### config.mk
export PLATFORM = ihp-sg13g2
export DESIGN_NAME = irq_request_latch_flat
export DESIGN_NICKNAME = d
export VERILOG_FILES = /design/src/rtl/irq_request_latch_if.sv /design/src/rtl/irq_request_latch.sv /design/src/flat_wrapper.sv
export SDC_FILE = /design/constraint.sdc
export NUM_CORES = 1
export LEC_CHECK = 0
export BUFFER_PORTS_ARGS = -buffer_cell sg13g2_buf_2
export CAP_MARGIN = 15
export CORE_MARGIN = 20
export CORE_UTILIZATION = 53
export DETAILED_ROUTE_END_ITERATION = 7
export PLACE_DENSITY = 0.82
export REMOVE_ABC_BUFFERS = 1
export SLEW_MARGIN = 5
export SYNTH_ARGS = -nofsm -noshare
export SYNTH_HDL_FRONTEND = slang
export SYNTH_SLANG_ARGS = --single-unit
### constraint.sdc
create_clock -name clk -period 0.95 [get_ports clk]
set_input_delay 0.095 -clock clk [delete_from_list [all_inputs] [get_ports clk]]
set_output_delay 0.095 -clock clk [all_outputs]
set_load 0.1 [all_outputs]
### src/rtl/irq_request_latch_if.sv
// Bundle of request, clear and status signals between the request latch
// and whatever drives it (the encoder/consumer side).
interface irq_request_latch_if;
  logic [7:0] req;
  logic [7:0] mask;
  logic       clr_valid;
  logic [2:0] clr_code;
  logic       clr_all;
  logic       ovf_clr;
  logic [7:0] pend;
  logic       irq;
  logic [7:0] overflow;

  // Driver side: produces requests and clears, observes status
  modport master (
    output req, mask, clr_valid, clr_code, clr_all, ovf_clr,
    input  pend, irq, overflow
  );

  // Latch side: consumes requests and clears, produces status
  modport slave (
    input  req, mask, clr_valid, clr_code, clr_all, ovf_clr,
    output pend, irq, overflow
  );
endinterface

### src/rtl/irq_request_latch.sv
// Front end of the 8-input priority encoder: synchronises eight async
// request lines, latches rising edges as pending bits until the consumer
// clears them by encoder code, and flags requests lost while pending.
module irq_request_latch #(
  parameter int SYNC_STAGES = 2,  // synchroniser depth, 2..4
  parameter int EDGE_MODE   = 1   // 1 = edge capture, 0 = level follow
) (
  input logic               clk,
  input logic               rst_n,
  irq_request_latch_if.slave bus
);

  logic [SYNC_STAGES-1:0][7:0] sync_q;
  logic [7:0] hist_q;
  logic [7:0] pending_q, pending_d;
  logic [7:0] pend_q, pend_d;
  logic [7:0] overflow_q, overflow_d;
  logic [7:0] sync_s;
  logic [7:0] edge_s;
  logic [7:0] clr_s;
  logic [7:0] ovf_evt_s;

  assign sync_s = sync_q[SYNC_STAGES-1];
  assign edge_s = sync_s & ~hist_q;

  // Per-channel clear decode from the encoder code
  for (genvar gi = 0; gi < 8; gi++) begin : g_clr
    assign clr_s[gi] = bus.clr_all | (bus.clr_valid && (bus.clr_code == 3'(gi)));
  end

  // Next pending/overflow state; a new edge beats a same-cycle clear
  always_comb begin
    pending_d = pending_q;
    ovf_evt_s = '0;
    if (EDGE_MODE != 0) begin
      pending_d = edge_s | (pending_q & ~clr_s);
      ovf_evt_s = edge_s & pending_q & ~clr_s;
    end else begin
      pending_d = sync_s;
    end
    overflow_d = bus.ovf_clr ? ovf_evt_s : (overflow_q | ovf_evt_s);
    pend_d     = pending_d & bus.mask;
  end

  // Synchroniser chain and edge history (history resets low so a request
  // held high through reset is still seen as an edge)
  always_ff @(posedge clk or negedge rst_n) begin
    if (!rst_n) begin
      sync_q <= '0;
      hist_q <= '0;
    end else begin
      if (SYNC_STAGES > 1) begin
        sync_q <= {sync_q[SYNC_STAGES-2:0], bus.req};
      end else begin
        sync_q <= bus.req;
      end
      hist_q <= sync_s;
    end
  end

  // Pending, visible pend and sticky overflow registers
  always_ff @(posedge clk or negedge rst_n) begin
    if (!rst_n) begin
      pending_q  <= '0;
      pend_q     <= '0;
      overflow_q <= '0;
    end else begin
      pending_q  <= pending_d;
      pend_q     <= pend_d;
      overflow_q <= overflow_d;
    end
  end

  assign bus.pend     = pend_q;
  assign bus.irq      = |pend_q;
  assign bus.overflow = overflow_q;

endmodule

### src/flat_wrapper.sv
// flat-port wrapper written by rule: the top's interface ports become plain ports
module irq_request_latch_flat 
#(
  parameter int SYNC_STAGES = 2,                             
  parameter int EDGE_MODE   = 1                                        
)
  (clk, rst_n, bus_req, bus_mask, bus_clr_valid, bus_clr_code, bus_clr_all, bus_ovf_clr, bus_pend, bus_irq, bus_overflow);
  irq_request_latch_if bus_i ();
  input logic clk;
  input logic rst_n;
  input wire logic [$bits(bus_i.req)-1:0] bus_req;
  input wire logic [$bits(bus_i.mask)-1:0] bus_mask;
  input wire logic [$bits(bus_i.clr_valid)-1:0] bus_clr_valid;
  input wire logic [$bits(bus_i.clr_code)-1:0] bus_clr_code;
  input wire logic [$bits(bus_i.clr_all)-1:0] bus_clr_all;
  input wire logic [$bits(bus_i.ovf_clr)-1:0] bus_ovf_clr;
  output wire logic [$bits(bus_i.pend)-1:0] bus_pend;
  output wire logic [$bits(bus_i.irq)-1:0] bus_irq;
  output wire logic [$bits(bus_i.overflow)-1:0] bus_overflow;
  assign bus_i.req = bus_req;
  assign bus_i.mask = bus_mask;
  assign bus_i.clr_valid = bus_clr_valid;
  assign bus_i.clr_code = bus_clr_code;
  assign bus_i.clr_all = bus_clr_all;
  assign bus_i.ovf_clr = bus_ovf_clr;
  assign bus_pend = bus_i.pend;
  assign bus_irq = bus_i.irq;
  assign bus_overflow = bus_i.overflow;
  irq_request_latch #(.SYNC_STAGES(SYNC_STAGES), .EDGE_MODE(EDGE_MODE)) u_core (.clk(clk), .rst_n(rst_n), .bus(bus_i));
endmodule
Word level (Yosys, flattened, before mapping). Cells that the tools add are included.

Register bits after elaboration: 48. Bits of input ports: 24. Output and inout port bits: 17. Word-level logic and storage cells: 41.

Equal/unequal tests: 7. Multiplexer cells: 1. Bitwise gates (word level): 17. Reduce and logical (&&, ||, !) cells: 10.

Operator list (count): $and A8 B8 Y8 (5); $not A8 Y8 (2); $or A8 B8 Y8 (2); $eq A3 B3 Y1 const B (4); $logic_and A1 B1 Y1 (8); $mux W8 (1); $or A1 B1 Y1 (8); $reduce_or A8 Y1 (1); $eq A3 B2 Y1 const B (2); $eq A3 B1 Y1 const B (1); $logic_not A3 Y1 (1).

Depth between registers and ports, before layout. Gate-level depths: netlist (run 1).

Depth in word-level cells: 7. Gate-level depth with buffers: 3. Mapped depth without buffers: 3.

Worst setup path after synthesis (run 1). No wires, ideal clock.

Kind: reg-to-output. From: reg u_core.pend_q[6] (netlist: u_core.bus.pend[6]). To: out bus_irq. Data arrival time: 1.089 ns. Data required time: 0.855 ns. Slack: -0.234 ns. Cell stages (with the launch flop): 3. Buffers on the path: 0. Cells stage by stage: dfrbpq_1 nor4_1 nand2_1.

Word-level cells in the longest chain between the ends: 1.

Ends and longest elaborated chain: start, declared (RTL line irq_request_latch.sv:16) `logic [7:0] pend_q, pend_d;`; start signal, assigned (RTL line irq_request_latch.sv:69) `pend_q <= pend_d;`; $reduce_or A8 Y1 (RTL line irq_request_latch.sv:75) `assign bus.irq = |pend_q;`; end, declared (RTL line flat_wrapper.sv:18) `output wire logic [$bits(bus_i.irq)-1:0] bus_irq;`.

No other way between the ends.

Worst setup path in the final report (run 1).
From: reg u_core.pend_q[2] (netlist: u_core.bus.pend[2]). To: out bus_irq.

The elaborated chain is that of the path after synthesis.

==> results_dict.tcl, run 1 <==
set metrics [dict create \
    switchingPower_uw 679 \
    area_growth_pct 25.0 \
    dr_wl_metal3_mm 2.00 \
    power_density_nw_per_um2 1070 \
    overflow 0 \
    seqPwrFrac_pct 71.6 \
    cts.path.max_buffers 2 \
    grt_pass1_wl_mm 7.13 \
    gp_congestion 0.473 \
    syn_avg_cell_area_um2 24.6 \
    drive_above_1_share_pct 28.3 \
    rows 19 \
    final_nets 213 \
    grt_use_total_pct 5.22 \
    r2r-end "u_core.bus.pend[4]" \
    cts.sinks 48 \
    cts_max_level 3 \
    chipWidth_um 115 \
    r2r_slack_ps 300 \
    synth_cell_types 11 \
    diodes 0 \
    required_ps 850 \
    wl_metal4_um 47 \
    critPathKind "flop to output port" \
    setup_viol 0 \
    clockRootBuffer "buf_4" \
    tightest_slew_ps 225 \
    first_global_vias 1105 \
    synth_area_leaders "dfrbpq_1 79%, nand2b_1 5.5%, o21ai_1 4.9%" \
    cts_setup_buffers 0 \
    die_area_um2 13200 \
    start_kind "flop" \
    drtPass1Iterations 4 \
    cap_violations 0 \
    routed_wl_mm 4.73 \
    pwr-share-comb_pct 9.7 \
    worstHoldPathCells 3 \
    run_status "completed" \
    mostFrequentLayoutCell "dfrbpq_1" \
    core_um2 5340 \
    rr_startpoint "u_core.pending_q[4]" \
    vias 1055 \
    synth_top_area_share_pct 79.0 \
    tapCellCount 0 \
    clk_pin_slew_worst_paths_ps 40 \
    io_pins 41 \
    grt_max_degree 9 \
    synth_top_area_cell "dfrbpq_1" \
    holdPathEnd "u_core.bus.pend[2]" \
    pre_cts_ws_ps 244 \
    fin_tns_setup_ps 0 \
    cts_tree "done" \
    ff2ff_path_depth 3 \
    sw_frac_of_total_pct 17.1 \
    vdd.ir_drop.worst_v 0.00777 \
    first_iter_violations 70 \
    antenna_found_initial 0 \
    fin_util_pct 69.6 \
    p_clk_share_pct 18.6 \
    hold_violations 0 \
    p_leak_nw 129 \
    fill_cells 233 \
    maxSlewHeadroom_pct 91.0 \
    period_share_pct 92.0 \
    rsz0062_at_grt "no" \
    mostFrequentLayoutCells "48 x dfrbpq_1, 39 x buf_2, 18 x nand2b_1, 16 x o21ai_1" \
    slew_viol_final 0 \
    crit_slowest_cell "dfrbpq_1" \
    clock_skew_ps 7.83 \
    clkLatencyLatePin_ps 220 \
    fp.dieH_um 115 \
    synth_area_um2 2980 \
    drv_fanout 0 \
    syn_inst 121 \
    power.internal_mw 3.30 \
    ant_nets 0 \
    numPortBuffers 40 \
    numCtsBuffers 9 \
    ys_seq_area_share_pct 79.0 \
    ys_seq_elements 48 \
    hp-class "input pin to flop" \
    crit_arrival_ps 780 \
    max_stage_delay_ps 200 \
    hp-start "bus_mask[2]" \
    min_period_ps 874 \
    drt-metal2-wl_mm 2.68 \
    drc 0 \
    vias_per_cell 5.64 \
    max_freq_ghz 1.14 \
    critPathMaxFanout 2 \
    dpl.hpwl_mm 3.60 \
    start_util_pct 55.7 \
    path_delay_family "simple AND/OR/NAND/NOR gates" \
    crit_buf_inv 1 \
    crit_chain "nor4_2 > nand2_1 > buf_8" \
    yosys_warnings 1 \
    fin_ws_ps 76.2 \
    wire_per_inst_um 25.3 \
    end_kind "output port" \
]
==> worst min-delay path: stages <==
cell and delay [ps]:
buf_2 60, inv_1 30, a21oi_1 30
==> what timing repair did <==
action                     4_1_cts  5_1_grt
hold buffers                     8        2
gates resized for setup          1        3
setup endpoints to repair        1        1
hold endpoints to repair         8        2
==> cell usage after synthesis <==
| cell | instances |
|---|---|
| a21oi_1 | 8 |
| inv_1 | 8 |
| nand2b_1 | 18 |
| nand2b_2 | 1 |
| or2_1 | 1 |
| o21ai_1 | 16 |
| nand2_1 | 10 |
| nor2b_1 | 8 |
| nand2_2 | 1 |
| nor4_1 | 2 |
| dfrbpq_1 | 48 |
==> per-layer routing <==
layer	vias up	GRT usage, %	part of all wire [%]
Metal3	12	7.69	42
Metal4	2	0	0.99
Metal2	474	14.0	57
Metal1	567	-	-
Metal5	-	0	0.15
==> logic make-up after synthesis <==
group                  after synthesis  synth area share, %
flip-flops                          48                 79.0
AND/OR/NAND/NOR                     41                 12.2
AO/OA/AOI/OAI                       24                 7.31
buffers and inverters                8                 1.46
==> how the worst max path moves through the flow <==
| stage | start | endpoint | cells past startpoint |
|---|---|---|---|
| after floorplan | u_core.bus.pend[6] | bus_irq | 2 |
| after global placement | u_core.bus.pend[2] | bus_irq | 3 |
| after detailed placement | u_core.bus.pend[2] | bus_irq | 3 |
| after CTS | u_core.bus.pend[6] | bus_irq | 3 |
| after global routing | u_core.bus.pend[7] | bus_irq | 3 |
| final | u_core.bus.pend[2] | bus_irq | 3 |
==> power by group through the flow <==
stage / Combinational (mW) / Sequential [mW] / Clock [mW]
2_1_floorplan: 0.0923 / 3.01 / 0
3_3_place_gp: 0.348 / 2.87 / 0
3_5_place_dp: 0.354 / 2.88 / 0
4_1_cts: 0.377 / 2.85 / 0.762
5_1_grt: 0.409 / 2.85 / 0.821
6_report: 0.387 / 2.85 / 0.741
==> final cells by class <==
type	count	area [um2]	area share, %
flip-flops and latches	48	2350	63.2
clock buffers	9	131	3.51
inverters	8	43.5	1.17
multi-input cells	65	604	16.2
repair buffers	57	591	15.9
==> flip-flops by register name (all words and copies together), names as in the netlist <==
name,flops
u_core.bus.overflow,8
u_core.bus.pend,8
u_core.hist_q,8
u_core.pending_q,8
u_core.sync_q,8
u_core.sync_s,8
==> metrics by stage <==
step           hold slack [ps]  std cells  power, mW  cell area, um2
6_report                  18.7        187       3.98            3720
5_1_grt                   5.85        187       4.08            3720
4_1_cts                   4.46        185       3.98            3660
3_5_place_dp               184        168       3.23            3390
3_3_place_gp               184        168       3.22            3390
2_1_floorplan              127        121       3.10            2980
Power figures use the tool's default switching activity.
==> run 2, diff against run 1 <==
--- a/config.mk
+++ b/config.mk
@@ -5,12 +5,13 @@
 export SDC_FILE = /design/constraint.sdc
 export NUM_CORES = 1
 export LEC_CHECK = 0
+export ABC_AREA = 1
 export BUFFER_PORTS_ARGS = -buffer_cell sg13g2_buf_2
 export CAP_MARGIN = 15
 export CORE_MARGIN = 20
 export CORE_UTILIZATION = 53
 export DETAILED_ROUTE_END_ITERATION = 7
-export PLACE_DENSITY = 0.82
+export PLACE_DENSITY = 0.81
 export REMOVE_ABC_BUFFERS = 1
 export SLEW_MARGIN = 5
 export SYNTH_ARGS = -nofsm -noshare
==> results_dict.tcl, run 2 <==
set metrics [dict create \
    sw_frac_of_total_pct 17.4 \
    seqPwrFrac_pct 71.2 \
    final_nets 250 \
    cts.sinks 48 \
    first_global_vias 1257 \
    die_area_um2 13900 \
    grt_pass1_wl_mm 8.15 \
    clock_skew_ps 3.43 \
    cts_setup_buffers 0 \
    cts.path.max_buffers 2 \
    fin_ws_ps 77.7 \
    vias 1178 \
    synth_top_area_share_pct 73.4 \
    synth_top_area_cell "dfrbpq_1" \
    vdd.ir_drop.worst_v 0.00624 \
    max_freq_ghz 1.15 \
    syn_inst 155 \
    yosys_warnings 1 \
    synth_area_leaders "dfrbpq_1 73%, nand2_1 8.8%, nor2_2 4.1%" \
    cap_violations 0 \
    core_um2 5550 \
    clockRootBuffer "buf_4" \
    power_density_nw_per_um2 1000 \
    power.internal_mw 3.30 \
    numPortBuffers 40 \
    maxSlewHeadroom_pct 90.9 \
    slew_viol_final 0 \
    vias_per_cell 5.26 \
    dpl.hpwl_mm 4.03 \
    ant_nets 0 \
    start_kind "flop" \
    rows 19 \
    cts_tree "done" \
    gp_congestion 0.535 \
    setup_viol 0 \
    overflow 0 \
    fin_cells 224 \
    wire_per_inst_um 23.4 \
    period_share_pct 91.8 \
    io_pins 41 \
    ys_seq_area_share_pct 73.4 \
    fp.dieH_um 118 \
    end_kind "output port" \
    clk_pin_slew_worst_paths_ps 40 \
    mostFrequentLayoutCells "48 x dfrbpq_1, 44 x buf_2, 38 x nand2_1, 22 x inv_1, 12 x nor2_2" \
    drv_fanout 0 \
    synth_area_um2 3200 \
    grt_max_degree 9 \
    diodes 0 \
    hp-class "input pin to flop" \
    routed_wl_mm 5.24 \
    dp_cells 204 \
    pwr-share-comb_pct 10.3 \
    switchingPower_uw 696 \
    pre_cts_ws_ps 212 \
    grt_use_total_pct 5.60 \
    run_status "completed" \
    area_growth_pct 24.6 \
    ys_seq_elements 48 \
    yosysMostFrequentCell "dfrbpq_1" \
    synth_cell_types 14 \
    crit_arrival_ps 780 \
    critPathMaxFanout 2 \
    synthFlopType "dfrbpq_1" \
    chipWidth_um 118 \
    rsz0062_at_grt "no" \
    mostFrequentLayoutCell "dfrbpq_1" \
    start_util_pct 57.7 \
    yosys-top-cells-count "48 x dfrbpq_1, 39 x nand2_1, 22 x inv_1, 12 x nor2_2, 10 x nor2b_1" \
    clkLatencyLatePin_ps 230 \
    p_leak_nw 127 \
    drtPass1Iterations 4 \
    numCtsBuffers 9 \
    hold_violations 0 \
    first_iter_violations 48 \
    min_period_ps 872 \
    tightest_slew_ps 229 \
    drive_above_1_share_pct 33.0 \
    tapCellCount 0 \
    antenna_found_initial 0 \
    required_ps 850 \
    p_clk_share_pct 18.5 \
    p_total_mw 4.00 \
    cts_max_level 3 \
    critPathKind "flop to output port" \
    drc 0 \
    syn_avg_cell_area_um2 20.7 \
    whs_ps 13.3 \
]
==> run 2: cell count changes after synthesis <==
cell      previous run  this run
nand2_1             10        39
nand2b_1            18         1
o21ai_1             16         0
inv_1                8        22
nor2_2               0        12
nor2_1               0         8
a21oi_1              8         4
nand2_2              1         3
nand3_1              0         2
nand3b_1             0         2
nor2b_1              8        10
inv_4                0         1
or2_1                1         0
==> run 2: layout make-up <==
type | count | area [um2]
clock buffers | 9 | 131
fillers | 235 | 1560
inverters | 23 | 131
multi-input cells | 84 | 746
flip-flops and latches | 48 | 2350
repair buffers | 60 | 631
==> run 2: per-stage QoR <==
step                utilization [%]  setup TNS [ps]  instance area, um2
floorplan                         -            -234                3200
global placement               65.6               0                3640
detailed placement             65.6               0                3640
CTS                            70.9               0                3940
global route                   71.9               0                3990
finish                         71.9               0                3990
==> run 2: worst paths after layout <==
kind	start	to	slack, ps	depth (start not counted)
setup / recovery	u_core.bus.pend[7]	bus_irq	80	3
hold / removal	bus_mask[1]	u_core.bus.pend[1]	10	3
setup reg to reg	u_core.pending_q[2]	u_core.bus.pend[2]	290	3
hold reg to reg	u_core.sync_q[7]	u_core.sync_s[7]	190	0
max in group asynchronous	rst_n	u_core.bus.overflow[3]	570	3
min in group asynchronous	rst_n	u_core.hist_q[6]	180	2
==> run 2: power by group through the flow <==
stage	registers [mW]	logic, mW	clock network (mW)
floorplan	3.01	0.105	0
global placement	2.87	0.364	0
detailed placement	2.88	0.374	0
CTS	2.85	0.404	0.762
global route	2.85	0.439	0.825
finish	2.85	0.410	0.741
==> run 2: per-layer routing <==
layer	vias up	wire, um	track usage, %
Metal5	-	0	0
Metal4	0	117	0
Metal3	16	2180	8.65
Metal2	516	2940	14.5
Metal1	646	-	-
==> run 2: critical path: stages, from the launching register on <==
cell      delay (ps)
dfrbpq_1         190
nor4_2           160
nand2_2           90
buf_8            120
==> run 2: logic make-up after synthesis <==
group / Yosys count / share of synthesized area, %
AND/OR/NAND/NOR: 80 / 21.4
buffers and inverters: 23 / 4.08
flip-flops: 48 / 73.4
AO/OA/AOI/OAI: 4 / 1.13
==> run 2: what timing repair did <==
item,in CTS,in global routing
pin swaps,0,2
hold buffers,8,3
gates cloned,0,0
resized for setup,4,1
endpoints found under the setup margin,1,1
hold endpoints to repair,8,3
==> run 3, diff against run 2 <==
--- a/config.mk
+++ b/config.mk
@@ -11,6 +11,7 @@
 export CORE_MARGIN = 20
 export CORE_UTILIZATION = 53
 export DETAILED_ROUTE_END_ITERATION = 7
+export GPL_TIMING_DRIVEN = 0
 export PLACE_DENSITY = 0.81
 export REMOVE_ABC_BUFFERS = 1
 export SLEW_MARGIN = 5
==> results_dict.tcl, run 3 (synthesis gave the netlist of run 2 again) <==
set metrics [dict create \
    grt_use_total_pct 5.44 \
    routed_wl_mm 5.17 \
    placed_area_um2 3620 \
    dpl.hpwl_mm 3.97 \
    vdd.ir_drop.worst_v 0.0155 \
    diodes 0 \
    regArea_um2 2360 \
    r2r_slack_ps 320 \
    ant_nets 0 \
    pre_cts_ws_ps -34.6 \
    seqPwrFrac_pct 71.2 \
    io_pins 41 \
    crit_slowest_cell "dfrbpq_1" \
    fin_util_pct 71.7 \
    end_kind "output port" \
    hp-class "input pin to flop" \
    required_ps 850 \
    mostFrequentLayoutCells "46 x dfrbpq_1, 39 x buf_2, 38 x nand2_1, 22 x inv_1, 12 x nor2_2" \
    tapCellCount 0 \
    numCtsBuffers 9 \
    dp_cells 203 \
    rsz0062_at_grt "yes" \
    final_cell_area_um2 3980 \
    power.internal_mw 3.30 \
    power_density_nw_per_um2 1010 \
    fin_ws_ps 53.5 \
    rows 19 \
    p_total_mw 4.00 \
    switchingPower_uw 699 \
    hold_violations 0 \
    grt_busiest_layer "Metal2" \
    cts.sinks 48 \
    area_growth_pct 24.2 \
    crit_chain "nor4_2 > nand2_2 > buf_8" \
    die_area_um2 13900 \
    drc 0 \
    cts_max_level 3 \
    grt_pass1_wl_mm 7.97 \
    p_leak_nw 127 \
    clockRootBuffer "buf_4" \
    run_status "completed" \
    setup_viol 0 \
    slew_viol_final 0 \
    critPathKind "flop to output port" \
    fill_cells 244 \
    cap_violations 0 \
    sw_frac_of_total_pct 17.5 \
    first_iter_violations 67 \
    vias 1192 \
    final_nets 249 \
    fin_tns_setup_ps 0 \
    vias_per_cell 5.35 \
    start_kind "flop" \
    gp_congestion 0.526 \
    first_global_vias 1255 \
    drtPass1Iterations 4 \
    overflow 0 \
    core_um2 5550 \
    metal2_usage_pct 14.4 \
    numPortBuffers 40 \
    cts_tree "done" \
    grt_max_degree 9 \
    wire_per_inst_um 23.2 \
    multiInputGateArea_um2 746 \
    max_freq_ghz 1.12 \
    cts.path.max_buffers 2 \
    ff2ff_path_depth 3 \
    start_util_pct 57.7 \
    clock_skew_ps 3.34 \
    max_stage_delay_ps 190 \
    antenna_found_initial 0 \
    maxSlewHeadroom_pct 90.5 \
    clk_pin_slew_worst_paths_ps 40 \
    fin_cells 223 \
    grtUsagemetal3_pct 8.16 \
    grt_use_metal4_pct 0 \
    cts_setup_buffers 0 \
    fp.dieH_um 118 \
    p_clk_share_pct 18.6 \
    pwr-share-comb_pct 10.2 \
    drv_fanout 0 \
    clkLatencyLatePin_ps 230 \
    drive_above_1_share_pct 31.8 \
    period_share_pct 94.4 \
    tightest_slew_ps 238 \
    chipWidth_um 118 \
    mostFrequentLayoutCell "dfrbpq_1" \
    critPathMaxFanout 2 \
    whs_ps 13.9 \
    worstHoldPathCells 3 \
    crit_arrival_ps 800 \
    min_period_ps 896 \
]
==> run 3: changes by cell type in the layout (fill, tap and decap cells not counted), sizes merged <==
| cell | change |
|---|---|
| buf | -1 |
==> run 3: power groups by stage <==
stage / clock network (mW) / logic, mW / registers [mW]
2_1_floorplan: 0 / 0.105 / 3.01
3_3_place_gp: 0 / 0.352 / 2.87
3_5_place_dp: 0 / 0.370 / 2.88
4_1_cts: 0.765 / 0.401 / 2.85
5_1_grt: 0.827 / 0.432 / 2.85
6_report: 0.745 / 0.407 / 2.85
==> run 3: layer usage <==
metal | vias up | wire, um
Metal1 | 642 | -
Metal2 | 530 | 2770
Metal3 | 20 | 2290
Metal4 | 0 | 103
Metal5 | - | 0
==> run 3: layout make-up <==
type / instances / share of cell area, %
multi-input combinational: 84 / 18.8
sequential: 48 / 59.2
inverter: 23 / 3.28
timing repair buffer: 59 / 15.5
clock buffer: 9 / 3.28
==> run 3: worst max-delay path: cells and delay by family (launching register included) <==
kind | cells | cell delay, ps
buf+inv | 1 | 120
flops | 1 | 190
simple gates | 2 | 260
==> run 3: final timing paths <==
path / start / end
max reg2reg: u_core.pending_q[2] / u_core.bus.pend[2]
max: u_core.bus.pend[7] / bus_irq
min reg2reg: u_core.sync_q[0] / u_core.sync_s[0]
min: bus_mask[0] / u_core.bus.pend[0]
min in group asynchronous: rst_n / u_core.pending_q[3]
max in group asynchronous: rst_n / u_core.hist_q[5]
==> run 3: timing repair <==
item                                   in CTS  in global routing
endpoints found under the hold margin       8                  3
pin swaps                                   1                  1
resized for setup                           4                  3
hold buffers                                8                  3
setup endpoints to repair                   1                  1
